## config.mk

```make
export PLATFORM = asap7
export DESIGN_NAME = rx_packet_parser
export DESIGN_NICKNAME = d
export VERILOG_FILES = /design/src/rtl/uart_pkg.sv /design/src/rtl/rx_timeout_cnt.sv /design/src/rtl/rx_packet_parser.sv
export SDC_FILE = /design/constraint.sdc
export NUM_CORES = 1
export LEC_CHECK = 0
export BUFFER_PORTS_ARGS = -buffer_cell BUFx4_ASAP7_75t_R
export CORE_UTILIZATION = 25
export CORNER = TC
export CTS_CLUSTER_DIAMETER = 20
export CTS_CLUSTER_SIZE = 12
export DETAILED_ROUTE_END_ITERATION = 8
export PLACE_DENSITY = 0.55
export REMOVE_ABC_BUFFERS = 1
export SLEW_MARGIN = 20
export SYNTH_ARGS = -nofsm -noshare
export SYNTH_HDL_FRONTEND = slang
export SYNTH_SLANG_ARGS = --single-unit
export TNS_END_PERCENT = 100
```

## constraint.sdc

```tcl
# times in ps, capacitances in fF
create_clock -name clk -period 435 [get_ports clk]
set_clock_uncertainty 5 [all_clocks]
set_input_delay 65.25 -clock clk [delete_from_list [all_inputs] [get_ports clk]]
set_output_delay 65.25 -clock clk [all_outputs]
set_load 5 [all_outputs]
```

## src/rtl/uart_pkg.sv

```systemverilog
// Shared types and helpers for the UART packet receiver: FSM states, error causes,
// checksum mode selectors and a ceil-log2 helper for sizing counters.
package uart_pkg;

    typedef enum logic [2:0] {
        S_CMD,
        S_LEN,
        S_DATA,
        S_CHK,
        S_SKIP
    } rx_state_t;

    typedef logic [1:0] err_code_t;

    localparam err_code_t ERR_NONE = 2'd0;
    localparam err_code_t ERR_CHK  = 2'd1;
    localparam err_code_t ERR_LEN  = 2'd2;
    localparam err_code_t ERR_TO   = 2'd3;

    localparam int CHK_SUM = 0;
    localparam int CHK_XOR = 1;

    function automatic int clogb2(input int value);
        int r;
        r = 0;
        while ((1 << r) < value) r++;
        return r;
    endfunction

endpackage

```

## src/rtl/rx_timeout_cnt.sv

```systemverilog
// Inter-byte idle counter: counts enabled, uncleared cycles and pulses expire_o on
// the cycle that would reach TIMEOUT_CYC, then restarts from zero.
module rx_timeout_cnt
    import uart_pkg::*;
#(
    parameter int TIMEOUT_CYC = 50000
) (
    input  logic clk,
    input  logic reset_n,
    input  logic clr_i,
    input  logic en_i,
    output logic expire_o
);

    localparam int CNT_W = clogb2(TIMEOUT_CYC + 1);

    logic [CNT_W-1:0] cnt_q, cnt_d;

    // A byte in the expiry cycle clears the counter and suppresses the abort.
    assign expire_o = en_i && !clr_i && (cnt_q == CNT_W'(TIMEOUT_CYC - 1));

    always_comb begin
        cnt_d = cnt_q;
        if (clr_i || !en_i || expire_o) begin
            cnt_d = '0;
        end else begin
            cnt_d = cnt_q + CNT_W'(1);
        end
    end

    always_ff @(posedge clk or negedge reset_n) begin
        if (!reset_n) begin
            cnt_q <= '0;
        end else begin
            cnt_q <= cnt_d;
        end
    end

endmodule

```

## src/rtl/rx_packet_parser.sv

```systemverilog
// UART packet receiver: parses CMD / LEN / payload / CHK frames, streams payload bytes
// to RAM with indices, verifies the checksum and reports done or error with a cause.
module rx_packet_parser
    import uart_pkg::*;
#(
    parameter  int MAX_LEN     = 256,
    parameter  int LEN_BYTES   = 1,
    parameter  int TIMEOUT_CYC = 50000,
    parameter  int CHK_MODE    = 0,
    localparam int ADDR_W      = clogb2(MAX_LEN),
    // Wide enough for both the raw LEN field and the value MAX_LEN itself.
    localparam int LEN_W       = (8 * LEN_BYTES > ADDR_W + 1) ? 8 * LEN_BYTES : ADDR_W + 1
) (
    input  logic              clk,
    input  logic              reset_n,
    input  logic [7:0]        rx_data,
    input  logic              rx_valid,
    output logic [7:0]        cmd_rx,
    output logic [LEN_W-1:0]  len_rx,
    output logic [7:0]        wr_data,
    output logic [ADDR_W-1:0] wr_addr,
    output logic              we,
    output logic              pck_done,
    output logic              pck_err,
    output logic [1:0]        err_code,
    output logic              busy
);

    localparam int               LENF_W    = 8 * LEN_BYTES;
    localparam logic [LEN_W-1:0] MAX_LEN_L = LEN_W'(MAX_LEN);
    localparam logic [ADDR_W:0]  ADDR_ONE  = (ADDR_W + 1)'(1);

    rx_state_t         state_q, state_d;
    logic [7:0]        cmd_q, cmd_d;
    logic [LENF_W-1:0] lenf_q, lenf_d;
    logic [1:0]        lenidx_q, lenidx_d;
    logic [LEN_W-1:0]  lenrx_q, lenrx_d;
    logic [7:0]        acc_q, acc_d;
    logic [ADDR_W:0]   addr_q, addr_d;
    logic [7:0]        wdata_q, wdata_d;
    logic [ADDR_W-1:0] waddr_q, waddr_d;
    logic              we_q, we_d;
    logic              done_q, done_d;
    logic              err_q, err_d;
    err_code_t         errc_q, errc_d;

    logic [LENF_W-1:0] lenf_sh;
    logic [LEN_W-1:0]  len_dec;
    logic [ADDR_W:0]   addr_nxt;
    logic              expire;

    function automatic logic [7:0] acc_upd(input logic [7:0] a, input logic [7:0] b);
        return (CHK_MODE == CHK_XOR) ? (a ^ b) : (a + b);
    endfunction

    function automatic logic [7:0] chk_exp(input logic [7:0] a);
        return (CHK_MODE == CHK_XOR) ? a : ~a;
    endfunction

    generate
        if (TIMEOUT_CYC != 0) begin : g_timeout
            rx_timeout_cnt #(
                .TIMEOUT_CYC(TIMEOUT_CYC)
            ) u_timeout (
                .clk     (clk),
                .reset_n (reset_n),
                .clr_i   (rx_valid),
                .en_i    (state_q != S_CMD),
                .expire_o(expire)
            );
        end else begin : g_no_timeout
            assign expire = 1'b0;
        end
    endgenerate

    always_comb begin
        state_d  = state_q;
        cmd_d    = cmd_q;
        lenf_d   = lenf_q;
        lenidx_d = lenidx_q;
        lenrx_d  = lenrx_q;
        acc_d    = acc_q;
        addr_d   = addr_q;
        wdata_d  = wdata_q;
        waddr_d  = waddr_q;
        errc_d   = errc_q;
        we_d     = 1'b0;
        done_d   = 1'b0;
        err_d    = 1'b0;
        lenf_sh  = (lenf_q << 8) | LENF_W'(rx_data);
        len_dec  = (lenf_sh == '0) ? MAX_LEN_L : LEN_W'(lenf_sh);
        addr_nxt = addr_q + ADDR_ONE;

        case (state_q)
            S_CMD: begin
                if (rx_valid) begin
                    cmd_d    = rx_data;
                    acc_d    = rx_data;
                    lenidx_d = 2'd0;
                    lenf_d   = '0;
                    state_d  = S_LEN;
                end
            end
            S_LEN: begin
                if (rx_valid) begin
                    acc_d  = acc_upd(acc_q, rx_data);
                    lenf_d = lenf_sh;
                    if (lenidx_q == 2'(LEN_BYTES - 1)) begin
                        if (len_dec > MAX_LEN_L) begin
                            err_d   = 1'b1;
                            errc_d  = ERR_LEN;
                            state_d = S_SKIP;
                        end else begin
                            lenrx_d = len_dec;
                            addr_d  = '0;
                            state_d = S_DATA;
                        end
                    end else begin
                        lenidx_d = lenidx_q + 2'd1;
                    end
                end
            end
            S_DATA: begin
                if (rx_valid) begin
                    we_d    = 1'b1;
                    wdata_d = rx_data;
                    waddr_d = addr_q[ADDR_W-1:0];
                    acc_d   = acc_upd(acc_q, rx_data);
                    addr_d  = addr_nxt;
                    if (LEN_W'(addr_nxt) == lenrx_q) begin
                        state_d = S_CHK;
                    end
                end
            end
            S_CHK: begin
                if (rx_valid) begin
                    if (rx_data == chk_exp(acc_q)) begin
                        done_d = 1'b1;
                        errc_d = ERR_NONE;
                    end else begin
                        err_d  = 1'b1;
                        errc_d = ERR_CHK;
                    end
                    state_d = S_CMD;
                end
            end
            default: begin
            end
        endcase

        // Oversize frames already reported their error; expiry there just resyncs.
        if (expire) begin
            state_d = S_CMD;
            if (state_q != S_SKIP) begin
                err_d  = 1'b1;
                errc_d = ERR_TO;
            end
        end
    end

    always_ff @(posedge clk or negedge reset_n) begin
        if (!reset_n) begin
            state_q  <= S_CMD;
            cmd_q    <= '0;
            lenf_q   <= '0;
            lenidx_q <= '0;
            lenrx_q  <= '0;
            acc_q    <= '0;
            addr_q   <= '0;
            wdata_q  <= '0;
            waddr_q  <= '0;
            we_q     <= 1'b0;
            done_q   <= 1'b0;
            err_q    <= 1'b0;
            errc_q   <= ERR_NONE;
        end else begin
            state_q  <= state_d;
            cmd_q    <= cmd_d;
            lenf_q   <= lenf_d;
            lenidx_q <= lenidx_d;
            lenrx_q  <= lenrx_d;
            acc_q    <= acc_d;
            addr_q   <= addr_d;
            wdata_q  <= wdata_d;
            waddr_q  <= waddr_d;
            we_q     <= we_d;
            done_q   <= done_d;
            err_q    <= err_d;
            errc_q   <= errc_d;
        end
    end

    assign cmd_rx   = cmd_q;
    assign len_rx   = lenrx_q;
    assign wr_data  = wdata_q;
    assign wr_addr  = waddr_q;
    assign we       = we_q;
    assign pck_done = done_q;
    assign pck_err  = err_q;
    assign err_code = errc_q;
    assign busy     = (state_q != S_CMD);

endmodule

```

## After elaboration in Yosys (flattened, before gate mapping)

Cells that the tools add are included.

| word-level totals | value |
|---|---|
| register bits | 76 |
| input port bits | 11 |
| logic and storage cells | 106 |

| cells by class | value |
|---|---|
| add/subtract/negate cells | 4 |
| order comparisons | 1 |
| equality and inequality tests | 20 |
| multiplexer cells | 44 |
| bitwise operators | 2 |
| reductions and logical operators | 22 |

Operators by type and width:

| cell | count |
|---|---|
| $mux 9 | 5 |
| $mux 3 | 8 |
| $mux 2 | 9 |
| $ne 3x2->1 const B | 6 |
| $pmux 9 s2 | 1 |
| $add 16x1->16 const B | 1 |
| $eq 16x16->1 const B | 1 |
| $mux 16 | 1 |
| $mux 8 | 2 |
| $pmux 8 s2 | 1 |
| $mux 1 | 13 |
| $ne 2x2->1 const B | 6 |
| $pmux 3 s4 | 1 |
| $add 9x1->9 const B | 1 |
| $eq 9x9->1 | 1 |
| $gt 9x9->1 const B | 1 |
| $add 8x8->8 | 1 |
| $eq 8x8->1 | 1 |
| $logic_not 8->1 | 1 |
| $not 8->8 | 1 |
| $pmux 2 s2 | 2 |
| $reduce_and 4->1 | 2 |
| $reduce_and 7->1 | 1 |
| $eq 3x2->1 const B | 2 |
| 18 further kinds | 24 |

## Depth between registers and ports, before layout

Gate-level depths: netlist of run 1.

| depth | value |
|---|---|
| depth after elaboration | 9 |
| depth in mapped cells | 15 |

## Hierarchy

A second synthesis of run 1 with hierarchy kept.

| second synthesis, totals | value |
|---|---|
| cells, all modules | 451 |
| area total of the unflattened synthesis | 62.650 sq um |

Modules (own cells, without submodules):

| module | times used | cells each | area each (sq um) |
|---|---|---|---|
| rx_packet_parser | 1 | 369 | 50.214 |
| rx_timeout_cnt | 1 | 82 | 12.437 |

## Least setup slack after synthesis of run 1

No wires, ideal clock.

| path | value |
|---|---|
| kind | reg2reg |
| start point | reg acc_q[0] |
| end point | reg acc_q[7] |
| arrival | 402.2 ps |
| slack | 19.3 ps |
| stages on the path, launching flop included | 16 |
| path buffers | 0 |
| period minus slack after synthesis | 415.7 ps |
| cell sequence | DFFASRHQNx1 -> INVx1 -> AND2x2 -> FAx1 -> INVx1 -> FAx1 -> INVx1 -> FAx1 -> INVx1 -> FAx1 -> INVx1 -> MAJx2 -> AO21x1 -> AO22x1 -> AO32x1 -> AO21x1 |

| on the way | value |
|---|---|
| longest elaborated chain between the ends | 3 |

Ends and longest elaborated chain:

| item | RTL line | RTL |
|---|---|---|
| start, declared | rx_packet_parser.sv:38 | `logic [7:0] acc_q, acc_d;` |
| start signal, assigned | rx_packet_parser.sv:168 | `acc_q <= '0;` |
| start signal, assigned | rx_packet_parser.sv:182 | `acc_q <= acc_d;` |
| $add 8x8->8 | rx_packet_parser.sv:53 | `return (CHK_MODE == CHK_XOR) ? (a ^ b) : (a + b);` |
| $mux 8 | rx_packet_parser.sv:105, rx_packet_parser.sv:124 |  |
| $pmux 8 s2 | rx_packet_parser.sv:94 | `case (state_q)` |

Every way passes these cells. The select of a mux whose other input is x is not followed.
A chain may end at the register's enable or synchronous reset.

## Worst setup path in the final report of run 1

Same ends and word-level chain as after synthesis.

==> out/metrics.cfg, run 1 <==
[run_status]
result_of_the_run = complete, no violations

[run]
drv_cap = 0

[drt]
detailed_route_vias_per_instance = 6.254
drtPass1Iterations = 3
drtIter0Drc = 104
wl_um = 1276
route.vias.total = 4190
wl_m3_um = 619
routed-wl-m4_um = 74
remaining_drc_errors = 0
wl_per_cell_um = 1.904
detail-route-antenna-nets = 0
detail_route.wirelength.m2_um = 548

[placement]
finalWeightedCongestion = 0.5412
place_worst_setup_slack_ps = -0.2737
dpl.hpwl_um = 889.3
place_inst = 654
port-buffer-count = 49

[finish]
antenna_cell_count = 0
commonest_cells_after_routing_fill_and_taps_aside = DFFASRHQNx1_ASAP7_75t_R (75), TIEHIx1_ASAP7_75t_R (75), INVx1_ASAP7_75t_R (67), BUFx4_ASAP7_75t_R (58), AO21x1_ASAP7_75t_R (42)
area_delta_synth_final_pct = 20.11
finish.net_count = 566
layoutNonFillerInstCount = 670
layout-drive-gt1-share_pct = 29.50

[sta]
timing_hold_violations_final = 0
grt_setup_unrepaired = false
post-route-period-util_pct = 94.97
totalNegativeSetupSlack_ps = 0
slew_headroom_pct = 36.71
tightestPinTransition_ps = 202.5
finalWorstSetupSlack_ps = 21.87
max_freq_mhz = 2421
timing_max_transition_violations_final = 0
setup_viol_count_final = 0
finalCriticalPeriod_ps = 413.1

[logic_synthesis]
synth_cell_types = 35
postSynth.topFlopCell = DFFASRHQNx1_ASAP7_75t_R
xor_and_xnor_fraction_of_the_mapped_netlist_area_pct = 7.630
yosysSeqAreaShare_pct = 46.35
postSynth.asyncResetShare_pct = 100.0
synthSimpleGateAreaFrac_pct = 20.01
synth_adder_area_share_pct = 1.759
synthTopCellsByArea = DFFASRHQNx1_ASAP7_75t_R (46%), AO21x1_ASAP7_75t_R (6.0%), INVx1_ASAP7_75t_R (4.8%)
main_combinational_cell_family_by_area_after_synthesis = simple AND/OR/NAND/NOR gates
postSynthAreaPerCell_sq_um = 0.1433
yosys_register_bits = 75
syn-instance-count = 428
synth_top_cell_by_area = DFFASRHQNx1_ASAP7_75t_R
synthesis.yosys.warnings = 1
netlist.area_leader.share_pct = 46.35
synth_compound_area_share_pct = 16.47
syn-cell-area_sq_um = 61.34

[min_path]
hold_path_class = primary input to async pin

[pwr]
pwr-share-seq_pct = 31.4
p_leak_nw = 47.93
clock_power_share_pct = 12.1
part_of_the_total_power_dissipated_in_combinational_logic_pct = 56.4
power_density_nw_per_um2 = 14740
internal-power_uw = 645.1
p_sw_uw = 440.8
netSwitchingFraction_pct = 40.59
power.ir.vdd_worst_mv = 4.557

[cts]
tritoncts = built
cts_hold_repair.buffers = 0
clock_tree.buffer_depth = 2
number_of_h_tree_branching_levels = 3
ctsResizeCount = 0
post-cts-setup-buffer-count = 0
clk_root_buffer_cell = BUFx4_ASAP7_75t_R
clk_pin_slew_worst_paths_ps = 24
cts-buffers-inserted = 9
clock-sinks = 75
clk-insertion-delay-late_ps = 65

[critical_path]
criticalPathCategory = flop to flop
cp_slowest_stage_delay_ps = 63
path_cells = INVx1 -> AND2x2 -> FAx1 -> INVx1 -> FAx1 -> INVx1 -> FAx1 -> INVx1 -> FAx1 -> INVx1 -> MAJx2 -> AO21x1 -> AO22x1 -> AO32x1 -> AO21x1
cp-start-kind = flop
timing.critical_path.mode_cell = INVx1_ASAP7_75t_R
crit_path_start = acc_q[0]$_DFFE_PN0P_
path_max_fanout = 3
crit_path_end_kind = flop
worstPathArrival_ps = 470
worst_path_slowest_cell = DFFASRHQNx1_ASAP7_75t_R
rr_startpoint = acc_q[0]$_DFFE_PN0P_
cp_data_required_time_ps = 491

[global_routing]
via_count_of_the_first_global_routing_pass = 4018
grt_max_degree = 76
grt_first_pass_wirelength_um = 2010
globalRouteTotalUtil_pct = 5.105
grt_overflow_total = 0

[floorplanning]
placementRows = 57
fp.dieW_um = 17.66
io_pins = 50
start_util_pct = 25.54
design.core.area_sq_um = 240.2
fp.dieH_um = 17.66
die-area_sq_um = 312.0

## final timing paths
check	end	slack, ps	cells after the start
worst max-delay path	acc_q[7]$_DFFE_PN0P_	22	15
worst min-delay path	g_timeout.u_timeout.cnt_q[1]$_DFF_PN0_	24	1
worst max register to register	acc_q[7]$_DFFE_PN0P_	22	15
worst min register to register	wr_addr[2]$_DFFE_PN0P_	54	1
max in group asynchronous	acc_q[5]$_DFFE_PN0P_	348	1
min in group clk	cmd_rx[6]$_DFFE_PN0P_	31	2
## area by class of cell
cell class              instances  area, sq um
clock buffers                  13        1.341
clock inverters                 3       0.2624
fillers                      1101        166.5
inverters                      68        3.018
multi-input cells             263        28.14
flip-flops and latches         75        28.43
well taps                     114        3.324
tie cells                      75        3.281
repair buffers                 59        5.876
## cell usage after synthesis, drive strengths merged, types with 2 or more instances
cell / count
AND2: 22
AND3: 25
AND4: 3
AND5: 4
AO21: 42
AO22: 10
AO32: 5
AOI221: 2
BUF: 21
DFFASRHQN: 75
FA: 4
INV: 68
MAJ: 2
NAND2: 24
NOR2: 17
NOR3: 3
OA21: 25
OAI21: 10
OR2: 11
OR3: 11
OR4: 4
OR5: 6
XNOR2: 15
XOR2: 14
## flip-flops by register name, indices dropped and copies added, names as in the netlist
name                       cells
acc_q                          8
addr_q                         9
cmd_rx                         8
err_code                       2
g_timeout.u_timeout.cnt_q     16
len_rx                         9
lenidx_q                       2
pck_done                       1
pck_err                        1
state_q                        2
we                             1
wr_addr                        8
wr_data                        8
## per-layer routing
metal,global-route usage (%),part of all wire (%),vias up
M2,12.30,43,2399
M1,-,-,1568
M6,0,0,0
M7,0,0,-
M4,1.465,5.8,48
M5,1.449,2.6,0
M3,9.819,49,175
## metrics by stage
step / hold slack [ps] / cell area [sq um] / util, % / total power, mW
after floorplan: 39.09 / 62.87 / - / 0.8052
after detailed placement: 54.99 / 72.07 / 30.01 / 0.9620
final: 23.69 / 73.67 / 30.67 / 1.086
after CTS: 28.03 / 73.67 / 30.67 / 1.093
after global routing: 25.53 / 73.67 / 30.67 / 1.129
after global placement: 53.52 / 72.07 / 30.01 / 0.9570
## logic make-up (layout without fill, tap and decap cells)
kind of cell	count (synthesis)	count (layout)
flip-flops	75	75
AND/OR/NAND/NOR	131	131
adder cells (fa/ha/maj)	6	6
XOR/XNOR	29	29
buffers and inverters	89	143
other	1	75
AO/OA/AOI/OAI	97	97
## power by group through the flow
| stage | combinational [mW] | clock [mW] | sequential, mW |
|---|---|---|---|
| 2_1_floorplan | 0.454 | 0 | 0.351 |
| 3_3_place_gp | 0.610 | 0 | 0.347 |
| 3_5_place_dp | 0.614 | 0 | 0.348 |
| 4_1_cts | 0.617 | 0.134 | 0.342 |
| 5_1_grt | 0.642 | 0.141 | 0.347 |
| 6_report | 0.613 | 0.132 | 0.341 |
## worst max-delay path, delay by kind of cell (launching register included)
family | cells | cell delay [ps]
adder cells (fa/ha/maj) | 5 | 129
flip-flops | 1 | 62
AND/OR/NAND/NOR | 1 | 21
buffers and inverters | 5 | 86
AO/OA/AOI/OAI | 4 | 107
Note: power is estimated with default switching activity, not from simulation.
==> run 2: changes to the inputs <==
- PLACE_DENSITY: 0.55 -> 0.56
- clock period: 435 -> 370 ps (I/O delays scaled with it)
==> out/metrics.cfg, run 2 (synthesized netlist as in run 1, its figures left out) <==
[run_status]
result_of_the_run = finished with violations
violated_checks = setup timing

[floorplanning]
design.core.area_sq_um = 240.2
fp.dieW_um = 17.66
start_util_pct = 25.54
io_pins = 50
die-area_sq_um = 312.0
fp.dieH_um = 17.66
placementRows = 57

[placement]
finalWeightedCongestion = 0.5386
dpl.hpwl_um = 915.5
port-buffer-count = 49

[global_routing]
globalRouteTotalUtil_pct = 5.139
grt_overflow_total = 0
via_count_of_the_first_global_routing_pass = 4026
grt_first_pass_wirelength_um = 2033
grt_max_degree = 76

[finish]
finish.net_count = 582
nFillCells = 1136
area_delta_synth_final_pct = 22.94
layout-drive-gt1-share_pct = 31.35
antenna_cell_count = 0
commonest_cells_after_routing_fill_and_taps_aside = DFFASRHQNx1_ASAP7_75t_R (75), TIEHIx1_ASAP7_75t_R (75), INVx1_ASAP7_75t_R (67), BUFx4_ASAP7_75t_R (58), AO21x1_ASAP7_75t_R (42)
largest_register_ffs = 16
largest-register = g_timeout.u_timeout.cnt_q

[sta]
slew_headroom_pct = 35.36
setup_viol_count_final = 3
finalWorstSetupSlack_ps = -43.86
hold_ws_ps = 15.67
finalCriticalPeriod_ps = 413.9
post-route-period-util_pct = 111.9
max_freq_mhz = 2416
grt_setup_unrepaired = true
totalNegativeSetupSlack_ps = -76.94
timing_hold_violations_final = 0
timing_max_transition_violations_final = 0
tightestPinTransition_ps = 206.8

[critical_path]
criticalPathCategory = flop to flop
path_max_fanout = 3
worstPathArrival_ps = 468
crit_path_end_kind = flop
cp-start-kind = flop
cp_data_required_time_ps = 424

[drt]
remaining_drc_errors = 0
wl_per_cell_um = 1.855
routed-wl-m4_um = 91
wl_um = 1271
detail_route.wirelength.m2_um = 510
route.vias.total = 4232
wl_m3_um = 628
detail-route-antenna-nets = 0
drtIter0Drc = 78
detailed_route_vias_per_instance = 6.178
drtPass1Iterations = 2

[run]
drv_cap = 0

[pwr]
internal-power_uw = 799.3
power.ir.vdd_worst_mv = 5.371
clock_power_share_pct = 13.3
pwr-share-seq_pct = 29.8
final_total_power_mw = 1.319
part_of_the_total_power_dissipated_in_combinational_logic_pct = 56.9
power_density_nw_per_um2 = 17490
netSwitchingFraction_pct = 39.39
p_leak_nw = 50.87
p_sw_uw = 519.4

[cts]
cts-buffers-inserted = 9
clk_pin_slew_worst_paths_ps = 23
clock-sinks = 75
clock_tree.buffer_depth = 2
number_of_h_tree_branching_levels = 3
clk_root_buffer_cell = BUFx4_ASAP7_75t_R
clk-insertion-delay-late_ps = 65
tritoncts = built
ctsResizeCount = 0

[min_path]
hold_path_class = primary input to async pin

## run 2: cell count changes in the layout (fill, tap and decap cells not counted)
cell	delta
BUFx3_ASAP7_75t_R	+15
BUFx2_ASAP7_75t_R	-3
BUFx8_ASAP7_75t_R	+1
BUFx10_ASAP7_75t_R	+2
BUFx6f_ASAP7_75t_R	+1
INVx4_ASAP7_75t_R	-1
## run 2: power groups by stage
stage / Clock, mW / Combinational, mW / Sequential, mW
after floorplan: 0 / 0.534 / 0.413
after global placement: 0 / 0.744 / 0.399
after detailed placement: 0 / 0.748 / 0.401
after CTS: 0.178 / 0.754 / 0.394
after global routing: 0.186 / 0.786 / 0.399
final: 0.175 / 0.751 / 0.393
## run 2: stage by stage
stage | setup slack (ps) | area (sq um) | std cells | utilization [%]
5_1_grt | -59.94 | 75.41 | 685 | 31.40
2_1_floorplan | -57.64 | 62.87 | 481 | -
3_3_place_gp | -53.10 | 73.35 | 668 | 30.54
3_5_place_dp | -55.52 | 73.35 | 668 | 30.54
6_report | -43.86 | 75.41 | 685 | 31.40
4_1_cts | -44.74 | 75.32 | 684 | 31.36
## run 2: worst paths after layout
kind / start / endpoint / slack [ps] / depth (start not counted)
max: acc_q[0]$_DFFE_PN0P_ / acc_q[7]$_DFFE_PN0P_ / -44 / 15
min: reset_n / wr_addr[5]$_DFFE_PN0P_ / 16 / 1
max reg2reg: acc_q[0]$_DFFE_PN0P_ / acc_q[7]$_DFFE_PN0P_ / -44 / 15
min reg2reg: wr_addr[2]$_DFFE_PN0P_ / wr_addr[2]$_DFFE_PN0P_ / 52 / 1
max in group asynchronous: reset_n / cmd_rx[5]$_DFFE_PN0P_ / 292 / 1
min in group clk: rx_data[6] / cmd_rx[6]$_DFFE_PN0P_ / 24 / 2
## run 2: per-layer routing
metal	global-route usage (%)	share of wire, %
M7	0	0
M2	12.14	40
M4	1.936	7.2
M5	1.067	3.1
M6	0	0
M3	10.01	49
## run 2: timing repair
| item | in CTS | in global routing |
|---|---|---|
| hold buffers | 0 | 0 |
| setup buffers | 2 | 1 |
| hold endpoints to repair | 0 | 0 |
| pin swaps | 1 | 0 |
| endpoints found under the setup margin | 3 | 3 |
## run 2: final cells by class
type | instances | area (sq um) | area share, %
flip-flops and latches | 75 | 28.43 | 37.70
multi-input cells | 263 | 28.14 | 37.32
repair buffers | 75 | 7.334 | 9.725
well taps | 114 | 3.324 | 4.408
tie cells | 75 | 3.281 | 4.350
inverters | 68 | 3.018 | 4.002
clock buffers | 13 | 1.706 | 2.262
clock inverters | 2 | 0.1750 | 0.2320
## run 2: worst max-delay path: stages (launching register included)
cell	delay (ps)
DFFASRHQNx1_ASAP7_75t_R	63
INVx1_ASAP7_75t_R	11
AND2x2_ASAP7_75t_R	21
FAx1_ASAP7_75t_R	20
INVx1_ASAP7_75t_R	17
FAx1_ASAP7_75t_R	23
INVx1_ASAP7_75t_R	18
FAx1_ASAP7_75t_R	23
INVx1_ASAP7_75t_R	20
FAx1_ASAP7_75t_R	29
INVx1_ASAP7_75t_R	20
MAJx2_ASAP7_75t_R	33
AO21x1_ASAP7_75t_R	28
AO22x1_ASAP7_75t_R	29
AO32x1_ASAP7_75t_R	29
AO21x1_ASAP7_75t_R	21
==> run 3: changes to the inputs <==
- CORE_UTILIZATION: 25 -> 40
- PLACE_DENSITY: 0.56 -> 0.74
- REMOVE_ABC_BUFFERS: 1 -> unset
==> out/metrics.cfg, run 3 (synthesized netlist as in run 1, its figures left out) <==
[run_status]
result_of_the_run = finished with violations
violated_checks = setup timing

[pwr]
p_leak_nw = 50.44
final_total_power_mw = 1.309
power_density_nw_per_um2 = 17540
power.ir.vdd_worst_mv = 3.440

[finish]
utilization_pct = 49.86
largest_register_ffs = 16
area.sequential_sq_um = 28.43
area_delta_synth_final_pct = 21.61
multiInputGateArea_sq_um = 28.15
layout-drive-gt1-share_pct = 31.76
antenna_cell_count = 0
finish.net_count = 583
commonest_cells_after_routing_fill_and_taps_aside = DFFASRHQNx1_ASAP7_75t_R (75), TIEHIx1_ASAP7_75t_R (75), INVx1_ASAP7_75t_R (67), BUFx4_ASAP7_75t_R (58), AO21x1_ASAP7_75t_R (41)
nFillCells = 742
layoutNonFillerInstCount = 663
largest-register = g_timeout.u_timeout.cnt_q

[sta]
timing_max_transition_violations_final = 0
setup_viol_count_final = 3
slew_headroom_pct = 26.59
grt_setup_unrepaired = true
tightestPinTransition_ps = 234.9
finalWorstSetupSlack_ps = -53.40
hold_ws_ps = 6.992
finalCriticalPeriod_ps = 423.4
max_freq_mhz = 2362
totalNegativeSetupSlack_ps = -108.9
post-route-period-util_pct = 114.4
timing_hold_violations_final = 0

[critical_path]
cp_data_required_time_ps = 427
path_max_fanout = 3
cp-start-kind = flop
worstPathArrival_ps = 480
crit_path_end_kind = flop
criticalPathCategory = flop to flop
path_cells = INVx1 -> AND2x2 -> FAx1 -> INVx1 -> FAx1 -> INVx1 -> FAx1 -> INVx1 -> FAx1 -> INVx1 -> MAJx2 -> AO21x1 -> AO22x1 -> AO32x1 -> AO21x1
regToRegSetupSlack_ps = -53
cp_slowest_stage_delay_ps = 63
rr_startpoint = acc_q[0]$_DFFE_PN0P_
reg2reg_to = acc_q[7]$_DFFE_PN0P_
critical_path_buf_inv_count = 5
crit_path_max_delay_family = adder cells
worst_path_slowest_cell = DFFASRHQNx1_ASAP7_75t_R
worst_r2r_path_depth = 15
timing.critical_path.mode_cell = INVx1_ASAP7_75t_R

[cts]
clock_tree.buffer_depth = 2
clock-sinks = 75
number_of_h_tree_branching_levels = 3
clk-insertion-delay-late_ps = 65
cts-buffers-inserted = 9
clk_pin_slew_worst_paths_ps = 25
tritoncts = built
clk_root_buffer_cell = BUFx4_ASAP7_75t_R

[floorplanning]
design.core.area_sq_um = 149.6
fp.dieH_um = 14.38
start_util_pct = 41.00
placementRows = 45
die-area_sq_um = 206.9
io_pins = 50
fp.dieW_um = 14.38

[global_routing]
globalRouteTotalUtil_pct = 7.312
grt_overflow_total = 0
use_m4_pct = 2.122
grt_max_degree = 76
grt_use_m3_pct = 15.53
gr-usage-m2_pct = 14.97
grt-busiest-layer = M3
grt_first_pass_wirelength_um = 1941
via_count_of_the_first_global_routing_pass = 4131

[placement]
finalWeightedCongestion = 0.5592
port-buffer-count = 49
place_inst = 643
dpl.hpwl_um = 876.4

[drt]
detail-route-antenna-nets = 0
drtIter0Drc = 104
wl_um = 1198
wl_per_cell_um = 1.807
detailed_route_vias_per_instance = 6.469
route.vias.total = 4289
remaining_drc_errors = 0
drtPass1Iterations = 4

[min_path]
hold_path_class = primary input to async pin

[run]
drv_cap = 0

## run 3: cell count changes in the layout (fill, tap and decap cells not counted), sizes merged
cell	change
INV	+3
BUF	-1
## run 3: through the flow
step	setup WS (ps)	cell area, sq um
floorplan	-45.72	64.57
global placement	-51.98	72.51
detailed placement	-62.67	72.51
CTS	-49.68	74.40
global route	-69.91	74.59
finish	-53.40	74.59
## run 3: area by class of cell
cell class                      count  area share, %
Tap cell                           90          3.518
Multi-Input combinational cell    263          37.74
Clock buffer                       11          1.740
Timing Repair Buffer               76          9.871
Sequential cell                    75          38.12
Tie cell                           75          4.398
Inverter                           68          4.046
Clock inverter                      5         0.5668
## run 3: how the worst max path moves through the flow
stage | slack (ps) | end | cells past startpoint | startpoint
floorplan | -46 | acc_q[7]$_DFFE_PN0P_ | 15 | acc_q[0]$_DFFE_PN0P_
finish | -53 | acc_q[7]$_DFFE_PN0P_ | 15 | acc_q[0]$_DFFE_PN0P_
global route | -70 | acc_q[7]$_DFFE_PN0P_ | 15 | acc_q[0]$_DFFE_PN0P_
detailed placement | -63 | acc_q[7]$_DFFE_PN0P_ | 15 | rx_data[0]
CTS | -50 | acc_q[7]$_DFFE_PN0P_ | 15 | acc_q[0]$_DFFE_PN0P_
global placement | -52 | acc_q[7]$_DFFE_PN0P_ | 15 | rx_data[0]
## run 3: metal layers
| layer | wire (um) | vias up |
|---|---|---|
| M1 | - | 1601 |
| M2 | 402 | 2379 |
| M3 | 638 | 258 |
| M4 | 114 | 51 |
| M5 | 43 | 0 |
| M6 | 0 | 0 |
| M7 | 0 | - |
## run 3: repair_timing
action / CTS / global route
setup buffers: 3 / 4
gates cloned: 0 / 0
pin swaps: 1 / 4
hold endpoints to repair: 0 / 0
resized for setup: 0 / 1
setup endpoints to repair: 3 / 3
hold buffers: 0 / 0
## run 3: report_power, final
part / total [mW] / switching [mW] / internal, mW
clock: 0.160 / 0.0898 / 0.0706
sequential: 0.395 / 0.0624 / 0.332
combinational: 0.753 / 0.374 / 0.380
